===== config.mk =====
export PLATFORM = asap7
export DESIGN_NAME = data_memory_access_unit
export DESIGN_NICKNAME = d
export VERILOG_FILES = /design/src/rtl/data_memory_access_unit.sv
export SDC_FILE = /design/constraint.sdc
export NUM_CORES = 1
export LEC_CHECK = 0
export BUFFER_PORTS_ARGS = -buffer_cell BUFx3_ASAP7_75t_R
export CELL_PAD_IN_SITES_DETAIL_PLACEMENT = 1
export CELL_PAD_IN_SITES_GLOBAL_PLACEMENT = 2
export CORE_ASPECT_RATIO = 0.9
export CORE_UTILIZATION = 33
export CORNER = TC
export CTS_CLUSTER_DIAMETER = 5
export DETAILED_ROUTE_END_ITERATION = 16
export PLACE_DENSITY = 0.85
export SYNTH_ARGS = -nofsm -noshare
export SYNTH_HDL_FRONTEND = slang
export SYNTH_SLANG_ARGS = --single-unit
export TNS_END_PERCENT = 20

===== constraint.sdc =====
# times in ps, capacitances in fF
create_clock -name CLK -period 306 [get_ports CLK]
set_clock_uncertainty 10 [all_clocks]
set_input_delay 15.3 -clock CLK [delete_from_list [all_inputs] [get_ports CLK]]
set_output_delay 15.3 -clock CLK [all_outputs]
set_load 5 [all_outputs]

===== src/rtl/data_memory_access_unit.sv =====
// rtl/data_memory_access_unit.sv - MEM-stage load/store bridge with req/ack memory handshake
// Aligns stores into byte lanes, stalls the pipeline while the access is in flight, right-aligns load data.
module data_memory_access_unit #(
  parameter int TIMEOUT_CYCLES = 0,
  parameter int ADDR_WIDTH     = 32
) (
  input  logic                  CLK,
  input  logic                  RESET_N,
  input  logic                  MEM_READ,
  input  logic                  MEM_WRITE,
  input  logic [2:0]            FUNC3,
  input  logic [ADDR_WIDTH-1:0] ADDRESS,
  input  logic [31:0]           WRITE_DATA,
  output logic                  BUSY,
  output logic                  MISALIGNED,
  output logic                  BUS_ERROR,
  output logic [31:0]           READ_DATA_ALIGNED,
  output logic                  MEM_REQ,
  output logic                  MEM_WE,
  output logic [ADDR_WIDTH-1:0] MEM_ADDR,
  output logic [31:0]           MEM_WDATA,
  output logic [3:0]            MEM_BE,
  input  logic [31:0]           MEM_RDATA,
  input  logic                  MEM_ACK
);

  typedef enum logic [1:0] {ST_IDLE, ST_ACCESS, ST_DONE} state_t;

  localparam logic [31:0] LP_TIMEOUT = 32'(TIMEOUT_CYCLES);

  state_t                r_state;
  logic [31:0]           r_cnt;
  logic [1:0]            r_ofs;
  logic                  r_mem_req;
  logic                  r_mem_we;
  logic [ADDR_WIDTH-1:0] r_mem_addr;
  logic [3:0]            r_mem_be;
  logic [31:0]           r_mem_wdata;
  logic [31:0]           r_rdata;
  logic                  r_bus_error;

  logic        w_req;
  logic        w_idle;
  logic        w_size_h;
  logic        w_size_w;
  logic        w_store_ok;
  logic        w_illegal;
  logic        w_mis_addr;
  logic        w_legal;
  logic        w_timeout;
  logic [1:0]  w_ofs;
  logic [3:0]  w_be;
  logic [31:0] w_wdata;
  logic [31:0] w_rdata_shifted;

  assign w_req      = MEM_READ | MEM_WRITE;
  assign w_idle     = (r_state == ST_IDLE);
  assign w_ofs      = ADDRESS[1:0];
  assign w_size_h   = (FUNC3 == 3'b001) | (FUNC3 == 3'b101);
  assign w_size_w   = (FUNC3 == 3'b010);
  assign w_store_ok = (FUNC3 == 3'b000) | (FUNC3 == 3'b001) | (FUNC3 == 3'b010);
  assign w_illegal  = MEM_WRITE & ~w_store_ok;
  assign w_mis_addr = (w_size_h & ADDRESS[0]) | (w_size_w & (w_ofs != 2'b00));
  assign w_legal    = w_req & w_idle & ~w_illegal & ~w_mis_addr;

  // Flags are gated by reset so a request held during reset never stalls or traps.
  assign MISALIGNED = RESET_N & w_req & w_idle & ~w_illegal & w_mis_addr;
  assign BUSY       = RESET_N & (w_legal | (r_state == ST_ACCESS));

  assign w_timeout       = (LP_TIMEOUT != 32'd0) && ((r_cnt + 32'd1) == LP_TIMEOUT);
  assign w_rdata_shifted = MEM_RDATA >> {r_ofs, 3'b000};

  always_comb begin
    w_be    = 4'b1111;
    w_wdata = WRITE_DATA;
    if (MEM_WRITE) begin
      case (FUNC3[1:0])
        2'b00: begin
          w_be    = 4'b0001 << w_ofs;
          w_wdata = {4{WRITE_DATA[7:0]}};
        end
        2'b01: begin
          w_be    = 4'b0011 << w_ofs;
          w_wdata = {2{WRITE_DATA[15:0]}};
        end
        default: begin
          w_be    = 4'b1111;
          w_wdata = WRITE_DATA;
        end
      endcase
    end
  end

  always_ff @(posedge CLK or negedge RESET_N) begin
    if (!RESET_N) begin
      r_state     <= ST_IDLE;
      r_cnt       <= '0;
      r_ofs       <= '0;
      r_mem_req   <= 1'b0;
      r_mem_we    <= 1'b0;
      r_mem_addr  <= '0;
      r_mem_be    <= '0;
      r_mem_wdata <= '0;
      r_rdata     <= '0;
      r_bus_error <= 1'b0;
    end else begin
      r_bus_error <= 1'b0;
      case (r_state)
        ST_IDLE: begin
          if (w_legal) begin
            r_state     <= ST_ACCESS;
            r_mem_req   <= 1'b1;
            r_mem_we    <= MEM_WRITE;
            r_mem_addr  <= {ADDRESS[ADDR_WIDTH-1:2], 2'b00};
            r_mem_be    <= w_be;
            r_mem_wdata <= w_wdata;
            r_ofs       <= w_ofs;
            r_cnt       <= '0;
          end
        end
        ST_ACCESS: begin
          r_cnt <= r_cnt + 32'd1;
          // An ack in the final allowed cycle wins over the timeout.
          if (MEM_ACK) begin
            if (!r_mem_we) begin
              r_rdata <= w_rdata_shifted;
            end
            r_state   <= ST_DONE;
            r_mem_req <= 1'b0;
          end else if (w_timeout) begin
            r_rdata     <= '0;
            r_bus_error <= 1'b1;
            r_state     <= ST_DONE;
            r_mem_req   <= 1'b0;
          end
        end
        ST_DONE: begin
          r_state <= ST_IDLE;
        end
        default: begin
          r_state <= ST_IDLE;
        end
      endcase
    end
  end

  assign BUS_ERROR         = r_bus_error;
  assign READ_DATA_ALIGNED = r_rdata;
  assign MEM_REQ           = r_mem_req;
  assign MEM_WE            = r_mem_we;
  assign MEM_ADDR          = r_mem_addr;
  assign MEM_BE            = r_mem_be;
  assign MEM_WDATA         = r_mem_wdata;

endmodule


==> results of run 1 <==
-- registers in the layout (all words and copies together) (netlist names) --
register	count
MEM_REQ	1
MEM_BE	4
MEM_WDATA	32
MEM_WE	1
r_state	2
MEM_ADDR	30
READ_DATA_ALIGNED	32
r_ofs	2
-- layout by cell type (no fill, tap or decap), types with 3 or more instances in the layout --
cell	n
OR5x1	19
AND4x1	17
OR4x1	41
TIEHIx1	104
OR3x1	14
BUFx4	11
AND2x2	23
OA31x2	17
AND3x1	14
BUFx6f	9
AO21x1	49
TIELOx1	3
NOR2x1	3
BUFx3	219
DFFASRHQNx1	104
AOI211x1	4
OAI21x1	13
OA21x2	91
AO221x1	8
OA211x2	16
INVx1	120
BUFx2	178
NAND2x1	12
-- worst reg2reg max path, stage by stage (launching register included) --
cell,delay [ps]
DFFASRHQNx1,65
OA211x2,44
OAI21x1,17
BUFx3,28
BUFx4,55
OA31x2,46
AOI21x1,10
BUFx2,21
-- cell type report --
type	count	area [µm²]	area share (%)
Inverter	123	5.44	4.31
Multi-Input combinational cell	345	37.1	29.4
Clock inverter	7	1.60	1.27
Clock buffer	9	0.919	0.727
Tap cell	112	3.27	2.59
Timing Repair Buffer	409	33.9	26.8
Sequential cell	104	39.4	31.2
Tie cell	107	4.68	3.71
-- path summary, 6_finish.rpt --
path,start,endpoint,depth (start not counted)
min in group CLK,MEM_RDATA[12],READ_DATA_ALIGNED[12]$_DFFE_PN0P_,5
max in group asynchronous,RESET_N,MEM_WDATA[10]$_DFFE_PN0P_,3
worst max-delay path,FUNC3[1],MISALIGNED,6
worst min-delay path,RESET_N,MEM_ADDR[25]$_DFFE_PN0P_,3
worst min register to register,READ_DATA_ALIGNED[6]$_DFFE_PN0P_,READ_DATA_ALIGNED[6]$_DFFE_PN0P_,1
worst max register to register,r_state[1]$_DFFE_PN0P_,MEM_BE[2]$_DFFE_PN0P_,7
-- Yosys cell counts, drive strengths merged --
master / n / area share [%]
NAND2: 12 / 1.2
AND4: 17 / 2.0
OR5: 19 / 2.6
OA31: 17 / 4.3
TIELO: 1 / 0.051
DFFASRHQN: 104 / 46
AND2: 23 / 2.3
INV: 123 / 6.3
BUF: 59 / 5.2
OAI21: 13 / 1.8
OR3: 14 / 1.4
OA211: 16 / 2.2
TIEHI: 1 / 0.051
OA21: 91 / 11
NOR3: 1 / 0.34
AOI211: 4 / 0.81
AO221: 8 / 1.3
AND3: 14 / 1.4
NOR2: 3 / 0.30
AO21: 49 / 5.0
OR2: 1 / 0.10
OR4: 41 / 4.8
AOI21: 2 / 0.27
-- cell families after synthesis --
logic type	count (synthesis)	share of synthesized area [%]
buffers and inverters	182	11.5
flip-flops	104	45.6
AND/OR/NAND/NOR	145	16.5
AO/OA/AOI/OAI	200	26.3
other	2	0.101
-- repair_timing --
action	in CTS	in global routing
hold buffers	172	6
endpoints found under the hold margin	196	5
gates resized for setup	1	3
endpoints found under the setup margin	2	2
gates cloned	2	0
pin swaps	1	1
setup buffers	3	3
-- power by group through the flow --
stage	Combinational, mW	Clock (mW)	Sequential [mW]
2_1_floorplan	0.949	0	0.751
3_3_place_gp	1.35	0	0.758
3_5_place_dp	1.36	0	0.763
4_1_cts	1.42	0.240	0.748
5_1_grt	1.48	0.249	0.757
6_report	1.42	0.235	0.747
-- through the flow --
step / power, mW / utilization (%) / instance area (µm²) / hold WS [ps] / instances
2_1_floorplan: 1.70 / - / 91.1 / -15.9 / 738
3_3_place_gp: 2.11 / 42.7 / 110 / 33.6 / 1014
3_5_place_dp: 2.12 / 42.7 / 110 / 33.5 / 1014
4_1_cts: 2.41 / 48.8 / 126 / 0.0992 / 1207
5_1_grt: 2.49 / 49.1 / 126 / 0.425 / 1216
6_report: 2.41 / 49.1 / 126 / -1.33 / 1216
-- routing by layer --
metal	vias up	routed length [µm]	share of wire [%]	track usage, %
M2	4459	1020	37	21.5
M6	0	0	0	0
M4	106	275	10	3.91
M5	0	80	2.9	2.09
M7	-	0	0	0
M1	2997	-	-	-
M3	491	1380	50	21.2
==> summary.md, run 1 <==
| Metric | Value |
|---|---|
| Cell count after synthesis | 633 |
| CTS tree | done |
| Net switching power | 1.03 mW |
| Sw Ratio | 42.8% |
| DR vias | 8053 |
| Clock sinks | 104 |
| Synth Area per Inst | between 0.1 and 0.15 µm² |
| Family with the most delay on the worst path | compound AO/OA/AOI/OAI gates |
| Synth Warn # | 1 |
| Global Route Usage Sum | 10.0% |
| Antenna cells | 0 |
| Port bufs | 205 |
| Period utilization | 106% |
| Nets | around 1200 |
| CTS Buf Count | 9 |
| Hold slack | -1.33 ps |
| Layout cell share with drive strength beyond 1 | between 50% and 60% |
| Die X | approximately 19 µm |
| Total I/O pin count | 209 |
| Critical path fanouts, max | 67 |
| Initial Util | 33.6% |
| CP cell instances | BUFx2 > BUFx3 > OA211x2 > BUFx6f > OA211x2 > BUFx6f |
| Power Density | about 19000 nW/µm² |
| Setup WS pre-CTS | 26.9 ps |
| Drt total wl | 2.76 mm |
| CP startpoint kind | input port |
| Crit end category | output pin |
| Clock latency on the worst-skew pair | 68 ps |
| WP buf/inv | 4 |
| Vias/cell | 6.62 |
| Global-route wire length before repair | 4.18 mm |
| Largest net degree at the start of global routing | 70 |
| Max rail drop VDD | roughly 4.4 mV |
| Final min period | 324 ps |
| Slowest CP cell | OA211x2 |
| Seq cells post-synth | 104 |
| CP peak stage delay | 74 ps |
| Clk buf depth | 2 |
| Critical Path RT | between 200 and 300 ps |
| Max_cap viols | 0 |
| Leak Pwr | 95.8 nW |
| DRT Pass-1 Iters | 4 |
| GRT overflow | 0 |
| Clock Power Share | around 9.7% |
| Routability-driven placement congestion ratio | 0.545 |
| Sequential share of power | a little under a third |
| Reg clk slew, reported paths | approximately 32 ps |
| Post-Syn Area | 86.5 µm² |
| Residual DRC | 0 |
| F_max | a little over 3000 MHz |
| H-tree levels | 3 |
| Core area | 257 µm² |
| RSZ-0062 raised after global routing | true |
| Worst slew margin | 36.4% |
| Antenna-violating nets left | 0 |
| Final HPWL DP | around 1.8 mm |
| Final hold vios | 7 |
| Critical path arrival | ~300 ps |
| WL/cell | between 2 and 2.5 µm |
| Failing checks | hold timing, setup timing |
| Die Height | 17.4 µm |
| Crit Path Category | in2out |
| 1st-iter DRT viols | between 150 and 200 |
| Worst slew pin tran | 203 ps |
| P&R area growth vs syn | 46.0% |
| Slew Viols, Final | 0 |
| Reg2reg setup slack | 9 ps |
| Std cell rows | between 50 and 60 |
| Distinct cells, synth | 26 |
| HP Class | in2async |
| Status | finished, violations left |
| Final-layout fill cell count | 1848 |
| Vias in the first global route | 7816 |
| Pint | 1.38 mW |
| Setup Viol. Count Final | 1 |
| Gate power share | 59.2% |
| Sequential fraction of the synthesis area | between 40% and 50% |
| Root Buffer | BUFx4 |
| TNS Setup | -18.0 ps |
| Die ar. | ~330 µm² |
| Worst Setup Slack, final | -18.0 ps |
Note: power is estimated with default switching activity, not from simulation.
==> run 2: changes to the inputs <==
- clock period: 306 -> 300 ps (I/O delays scaled with it)
==> run 2 against run 1 <==
Against the previous run: the flow still finishes with violations (hold timing, setup timing); power rose by 3.1%; highest routed layer unchanged; register-to-register slack better by 2 ps; flip-flop and latch count stayed put; global-route usage about the same; non-clock buffer count up 9; critical endpoint unchanged; worst hold slack improved by 0.14 ps; count of clock-buffer cells in the layout unchanged.
==> summary.md, run 2 (synthesized netlist as in run 1, its figures left out) <==
| Metric | Value |
|---|---|
| DR vias | 8092 (+0.48%) |
| F_max | 3230 MHz |
| Slowest CP cell | DFFASRHQNx1 |
| Worst slew pin tran | 146 ps (-57.8 ps) |
| Worst Setup Slack, final | -9.19 ps (+8.83 ps) |
| Final HPWL DP | 1.79 mm (-0.28%) |
| Die X | 19.1 µm (unchanged) |
| 1st-iter DRT viols | 223 (+34%) |
| Status | finished, violations left |
| Family with the most delay on the worst path | compound AO/OA/AOI/OAI gates |
| Commonest non-fill, non-tap cells in the layout | BUFx3 (220), BUFx2 (184), INVx1 (120), DFFASRHQNx1 (104), TIEHIx1 (104) |
| Residual DRC | 0 (unchanged) |
| Routability-driven placement congestion ratio | 0.550 (+0.90%) |
| Std cell rows | 56 (unchanged) |
| Worst slew margin | 54.5% (+18 points) |
| Global Route Usage Sum | 10.0% (+0.018 points) |
| Drt total wl | 2.75 mm (-0.36%) |
| Leak Pwr | 98.3 nW (+2.6%) |
| Hold slack | -1.19 ps (+0.142 ps) |
| Critical path fanouts, max | 2 (-97%) |
| WL/cell | 2.25 µm (-1.1%) |
| Critical Path Most Common Cell | OA211x2 |
| HP Class | in2async |
| Failing checks | hold timing, setup timing |
| P&R area growth vs syn | 47.9% |
| Clk buf depth | 2 (unchanged) |
| Final hold vios | 3 (-4) |
| Critical Path RT | 275 ps (-6 ps) |
| RSZ-0062 raised after global routing | true |
| Nets | 1212 (+0.75%) |
| DRT Pass-1 Iters | 4 (unchanged) |
| Port bufs | 205 (unchanged) |
| Final-layout fill cell count | 1826 (-1.2%) |
| Max rail drop VDD | 4.06 mV (-8.5%) |
| Vias/cell | 6.61 (-0.25%) |
| Crit Path Category | reg2out |
| GRT overflow | 0 (unchanged) |
| Critical path arrival | 284 ps (-15 ps) |
| RR Startpoint | r_state[0]$_DFFE_PN0P_ |
| Total I/O pin count | 209 (unchanged) |
| CTS tree | done |
| Setup Viol. Count Final | 2 (+1) |
| Initial Util | 33.6% (unchanged) |
| Root Buffer | BUFx4 |
| Vias in the first global route | 7942 (+1.6%) |
| Largest net degree at the start of global routing | 68 (-2.9%) |
| Die ar. | 331 µm² (unchanged) |
| CP startpoint kind | flop |
| Power Density | 19400 nW/µm² (+1.7%) |
| Global-route wire length before repair | 4.18 mm (about the same) |
| CP peak stage delay | 65 ps (-9 ps) |
| Max_cap viols | 0 (unchanged) |
| Setup WS pre-CTS | 29.9 ps (+3.07 ps) |
| Layout Utilization | 49.8% (+0.67 points) |
| Clock latency on the worst-skew pair | 69 ps (about the same) |
| CTS Buf Count | 9 (unchanged) |
| Antenna-violating nets left | 0 (unchanged) |
| WP buf/inv | 3 (-1) |
| Crit end category | output pin |
| Clock sinks | 104 (unchanged) |
| Worst reg-to-reg path cell count | 8 (+1) |
| Layout cell share with drive strength beyond 1 | 52.7% (+0.39 points) |
| H-tree levels | 3 (unchanged) |
| Antenna cells | 0 (unchanged) |
| Reg2reg setup slack | 11 ps (+2 ps) |
| Reg2reg end | READ_DATA_ALIGNED[28]$_DFFE_PN0P_ |
| Period utilization | 103% |
| Commonest non-fill, non-tap cell in the layout | BUFx3 |
| Reg clk slew, reported paths | 34 ps (+2 ps) |
| Die Height | 17.4 µm (unchanged) |
| Slew Viols, Final | 0 (unchanged) |
| Final min period | 309 ps |
| Pwr Total | 2.48 mW (+3.1%) |
| Core area | 257 µm² (unchanged) |
| CP cell instances | OA211x2 > OAI21x1 > BUFx24 > INVx3 > OA211x2 > BUFx6f |
==> run 2: cell count changes in the layout (fill, tap and decap cells not counted), moves of 2 or more <==
cell / previous run / this run
BUFx2: 178 / 184
BUFx16f: 0 / 2
BUFx4: 11 / 9
BUFx6f: 9 / 11
==> run 2: per-layer routing <==
layer | vias to the layer above | wire length (µm) | track usage, %
M1 | 3015 | - | -
M2 | 4432 | 999 | 21.8
M3 | 528 | 1370 | 20.8
M4 | 117 | 284 | 3.58
M5 | 0 | 98 | 2.82
M6 | 0 | 0 | 0
M7 | - | 0 | 0
==> run 2: per-stage QoR <==
stage	std cells	area, µm²	setup TNS [ps]
floorplan	738	91.1	0
global placement	1017	111	0
detailed placement	1017	111	0
CTS	1220	128	-22.0
global route	1225	128	-36.9
finish	1225	128	-16.1
==> run 2: power breakdown <==
group	internal [mW]	switching, mW
combinational	0.667	0.811
sequential	0.685	0.0730
clock	0.0735	0.171
total	1.43	1.05
==> run 2: cell type report <==
type,count,area (µm²),share of cell area (%)
flip-flops and latches,104,39.4,30.8
multi-input cells,345,37.1,29.0
repair buffers,418,35.3,27.6
inverters,123,5.45,4.26
tie cells,107,4.68,3.66
well taps,112,3.27,2.55
clock inverters,7,1.85,1.45
clock buffers,9,0.919,0.718
==> run 2: timing repair <==
item	in CTS	in global routing
hold buffers	180	4
setup buffers	5	1
pin swaps	2	0
endpoints found under the hold margin	115	4
endpoints found under the setup margin	2	2
gates resized for setup	6	0
gates cloned	2	0
==> run 2: how the worst max path moves through the flow <==
stage / slack [ps] / from / endpoint / cells after the start
after floorplan: 39 / r_state[1]$_DFFE_PN0P_ / BUSY / 5
after detailed placement: 30 / r_state[0]$_DFFE_PN0P_ / MISALIGNED / 6
after global placement: 29 / r_state[0]$_DFFE_PN0P_ / MISALIGNED / 6
final: -9 / r_state[1]$_DFFE_PN0P_ / MISALIGNED / 6
after CTS: -12 / r_state[1]$_DFFE_PN0P_ / MISALIGNED / 6
after global routing: -19 / r_state[1]$_DFFE_PN0P_ / MISALIGNED / 6
==> run 2: worst reg2reg max path, stage by stage (launching register included) <==
cell and delay, ps:
DFFASRHQNx1 65, BUFx3 23, BUFx3 17, INVx1 13, AND4x1 35, BUFx6f 35
AND4x1 44, BUFx2 19, AO21x1 14
==> run 3: changes to the inputs <==
- RECOVER_POWER: unset -> 50
==> run 3 against run 2 <==
Against the previous run: largest cell class unchanged; worst setup slack barely moved; worst hold slack improved by 4.1 ps; critical path type unchanged; utilization fell by 0.27 points; cell area shrank 0.54%; the flow finishes with violations (setup timing); largest power group unchanged; sequential share of layout area increased by 0.17 points; final cell count is the same.
==> summary.md, run 3 (synthesized netlist as in run 1, its figures left out) <==
| Metric | Value |
|---|---|
| Status | finished, violations left |
| Failing checks | setup timing |
| Critical path fanouts, max | 2 (unchanged) |
| Total I/O pin count | 209 (unchanged) |
| Crit end category | output pin |
| Post-place instance area | 111 µm² (unchanged) |
| CP startpoint kind | flop |
| Clock Power Share | 10.0% (+0.2 points) |
| RR Startpoint | r_state[0]$_DFFE_PN0P_ |
| Nets | 1212 (unchanged) |
| Gate power share | 59.0% (-0.6 points) |
| Die Height | 17.4 µm (unchanged) |
| Family with the most delay on the worst path | compound AO/OA/AOI/OAI gates |
| Layout cell share with drive strength beyond 1 | 52.7% (unchanged) |
| Antenna cells | 0 (unchanged) |
| F_max | 3230 MHz (about the same) |
| Reg2reg setup slack | 11 ps (about the same) |
| 1st-iter DRT viols | 222 (-0.45%) |
| Reg clk slew, reported paths | 34 ps (about the same) |
| Slew Viols, Final | 0 (unchanged) |
| P&R area growth vs syn | 47.2% |
| Post-route cell area | 127 µm² (-0.54%) |
| Period utilization | 103% (about the same) |
| Critical Path Most Common Cell | OA211x2 |
| Root Buffer | BUFx4 |
| RSZ-0062 raised after global routing | true |
| Hold slack | 2.89 ps (+4.08 ps) |
| Clock latency on the worst-skew pair | 69 ps (about the same) |
| HP Class | in2reg |
| CTS Buf Count | 9 (unchanged) |
| Setup WS pre-CTS | 29.9 ps (unchanged) |
| Crit path launch | r_state[1]$_DFFE_PN0P_ |
| Worst slew margin | 8.90% (-46 points) |
| Drt total wl | 2.75 mm (unchanged) |
| CTS tree | done |
| Initial Util | 33.6% (unchanged) |
| Reg2reg end | READ_DATA_ALIGNED[28]$_DFFE_PN0P_ |
| Commonest non-fill, non-tap cells in the layout | BUFx2 (227), BUFx3 (178), INVx1 (120), DFFASRHQNx1 (104), TIEHIx1 (104) |
| Setup crit end | MISALIGNED |
| CP cell instances | OA211x2 > OAI21x1 > BUFx24 > INVx3 > OA211x2 > BUFx6f |
| TNS Setup | -16.1 ps (-0.0179 ps) |
| Final HPWL DP | 1.79 mm (unchanged) |
| Sw Ratio | 43.0% (+0.45 points) |
| Global-route wire length before repair | 4.18 mm (unchanged) |
| H-tree levels | 3 (unchanged) |
| Antenna-violating nets left | 0 (unchanged) |
| Power Density | 19300 nW/µm² (-0.67%) |
| DRT Pass-1 Iters | 4 (unchanged) |
| Sequential share of power | 31.0% (+0.4 points) |
| Hold path depth | 6 |
| Die X | 19.1 µm (unchanged) |
| Max_cap viols | 0 (unchanged) |
| Clock sinks | 104 (unchanged) |
| Critical Path RT | 275 ps (about the same) |
| DR vias | 8101 (+0.11%) |
| Vias in the first global route | 7942 (unchanged) |
| Global Route Usage Sum | 10.0% (unchanged) |
| Crit Path Category | reg2out |
| Core area | 257 µm² (unchanged) |
| Die ar. | 331 µm² (unchanged) |
| Layout Utilization | 49.5% (-0.27 points) |
| WP buf/inv | 3 (unchanged) |
| Net switching power | 1.05 mW (-0.15%) |
| Leak Pwr | 96.5 nW (-1.9%) |
| Worst Setup Slack, final | -9.17 ps (+0.0250 ps) |
| GRT overflow | 0 (unchanged) |
| Worst slew pin tran | 292 ps (+146 ps) |
| Final-layout fill cell count | 1853 (+1.5%) |
| Largest net degree at the start of global routing | 68 (unchanged) |
| Port bufs | 205 (unchanged) |
| Routability-driven placement congestion ratio | 0.550 (unchanged) |
| Final hold vios | 0 (-3) |
| Critical path arrival | 284 ps (about the same) |
| Path length in cells of the critical path | 6 (unchanged) |
| Slowest CP cell | DFFASRHQNx1 |
| Final min period | 309 ps (-0.0250 ps) |
| Vias/cell | 6.61 (+0.11%) |
| CP peak stage delay | 65 ps (about the same) |
| Worst reg-to-reg path cell count | 8 (unchanged) |
| Clk buf depth | 2 (unchanged) |
| Setup Viol. Count Final | 2 (unchanged) |
| Residual DRC | 0 (unchanged) |
| WL/cell | 2.25 µm (unchanged) |
| Max rail drop VDD | 4.02 mV (-0.96%) |
| Commonest non-fill, non-tap cell in the layout | BUFx2 |
| Pint | 1.40 mW (-2.0%) |
| Std cell rows | 56 (unchanged) |
[run 3: power by group through the flow]
stage          clock network, mW  registers (mW)  logic [mW]
6_report                   0.246           0.759        1.45
5_1_grt                    0.259           0.769        1.51
4_1_cts                    0.246           0.759        1.48
3_5_place_dp                   0           0.774        1.40
3_3_place_gp                   0           0.770        1.39
2_1_floorplan                  0           0.766       0.968
[run 3: final cells by class]
cell class / count / area (µm²) / area share [%]
Sequential cell: 104 / 39.4 / 31.0
Tap cell: 112 / 3.27 / 2.57
Timing Repair Buffer: 418 / 34.7 / 27.2
Multi-Input combinational cell: 345 / 37.1 / 29.1
Clock inverter: 7 / 1.85 / 1.45
Inverter: 123 / 5.45 / 4.28
Tie cell: 107 / 4.68 / 3.68
Clock buffer: 9 / 0.919 / 0.721
[run 3: stage by stage]
step	instances	power [mW]
finish	1225	2.45
floorplan	738	1.73
detailed placement	1017	2.17
global route	1225	2.53
global placement	1017	2.16
CTS	1220	2.49
[run 3: worst min path at each step]
stage | start | endpoint | slack [ps]
global route | MEM_RDATA[19] | READ_DATA_ALIGNED[11]$_DFFE_PN0P_ | 0.2
floorplan | RESET_N | MEM_ADDR[10]$_DFFE_PN0P_ | -16
finish | MEM_RDATA[3] | READ_DATA_ALIGNED[3]$_DFFE_PN0P_ | 3
detailed placement | RESET_N | READ_DATA_ALIGNED[7]$_DFFE_PN0P_ | 20
global placement | RESET_N | READ_DATA_ALIGNED[7]$_DFFE_PN0P_ | 20
CTS | WRITE_DATA[19] | MEM_WDATA[19]$_DFFE_PN0P_ | 0.4
[run 3: repair_timing]
| action | 4_1_cts | 5_1_grt |
|---|---|---|
| gates cloned | 2 | 0 |
| setup buffers | 5 | 1 |
| hold buffers | 180 | 4 |
| pin swaps | 2 | 0 |
| setup endpoints to repair | 2 | 2 |
| gates resized for setup | 6 | 0 |
| endpoints found under the hold margin | 115 | 4 |
[run 3: worst reg2reg max path, stage by stage, from the launching register on]
cell and delay (ps):
DFFASRHQNx1 65, BUFx2 25, BUFx3 18, INVx1 13, AND4x1 35, BUFx6f 35, AND4x1 44, BUFx2 19
AO21x1 14
[run 3: per-layer routing]
layer,global-route usage [%],vias up,share of wire (%),wire [µm]
M1,-,3015,-,-
M2,21.8,4466,37,1010
M3,20.8,509,50,1370
M4,3.58,111,10,275
M5,2.82,0,3.5,95
M6,0,0,0,0
M7,0,-,0,0
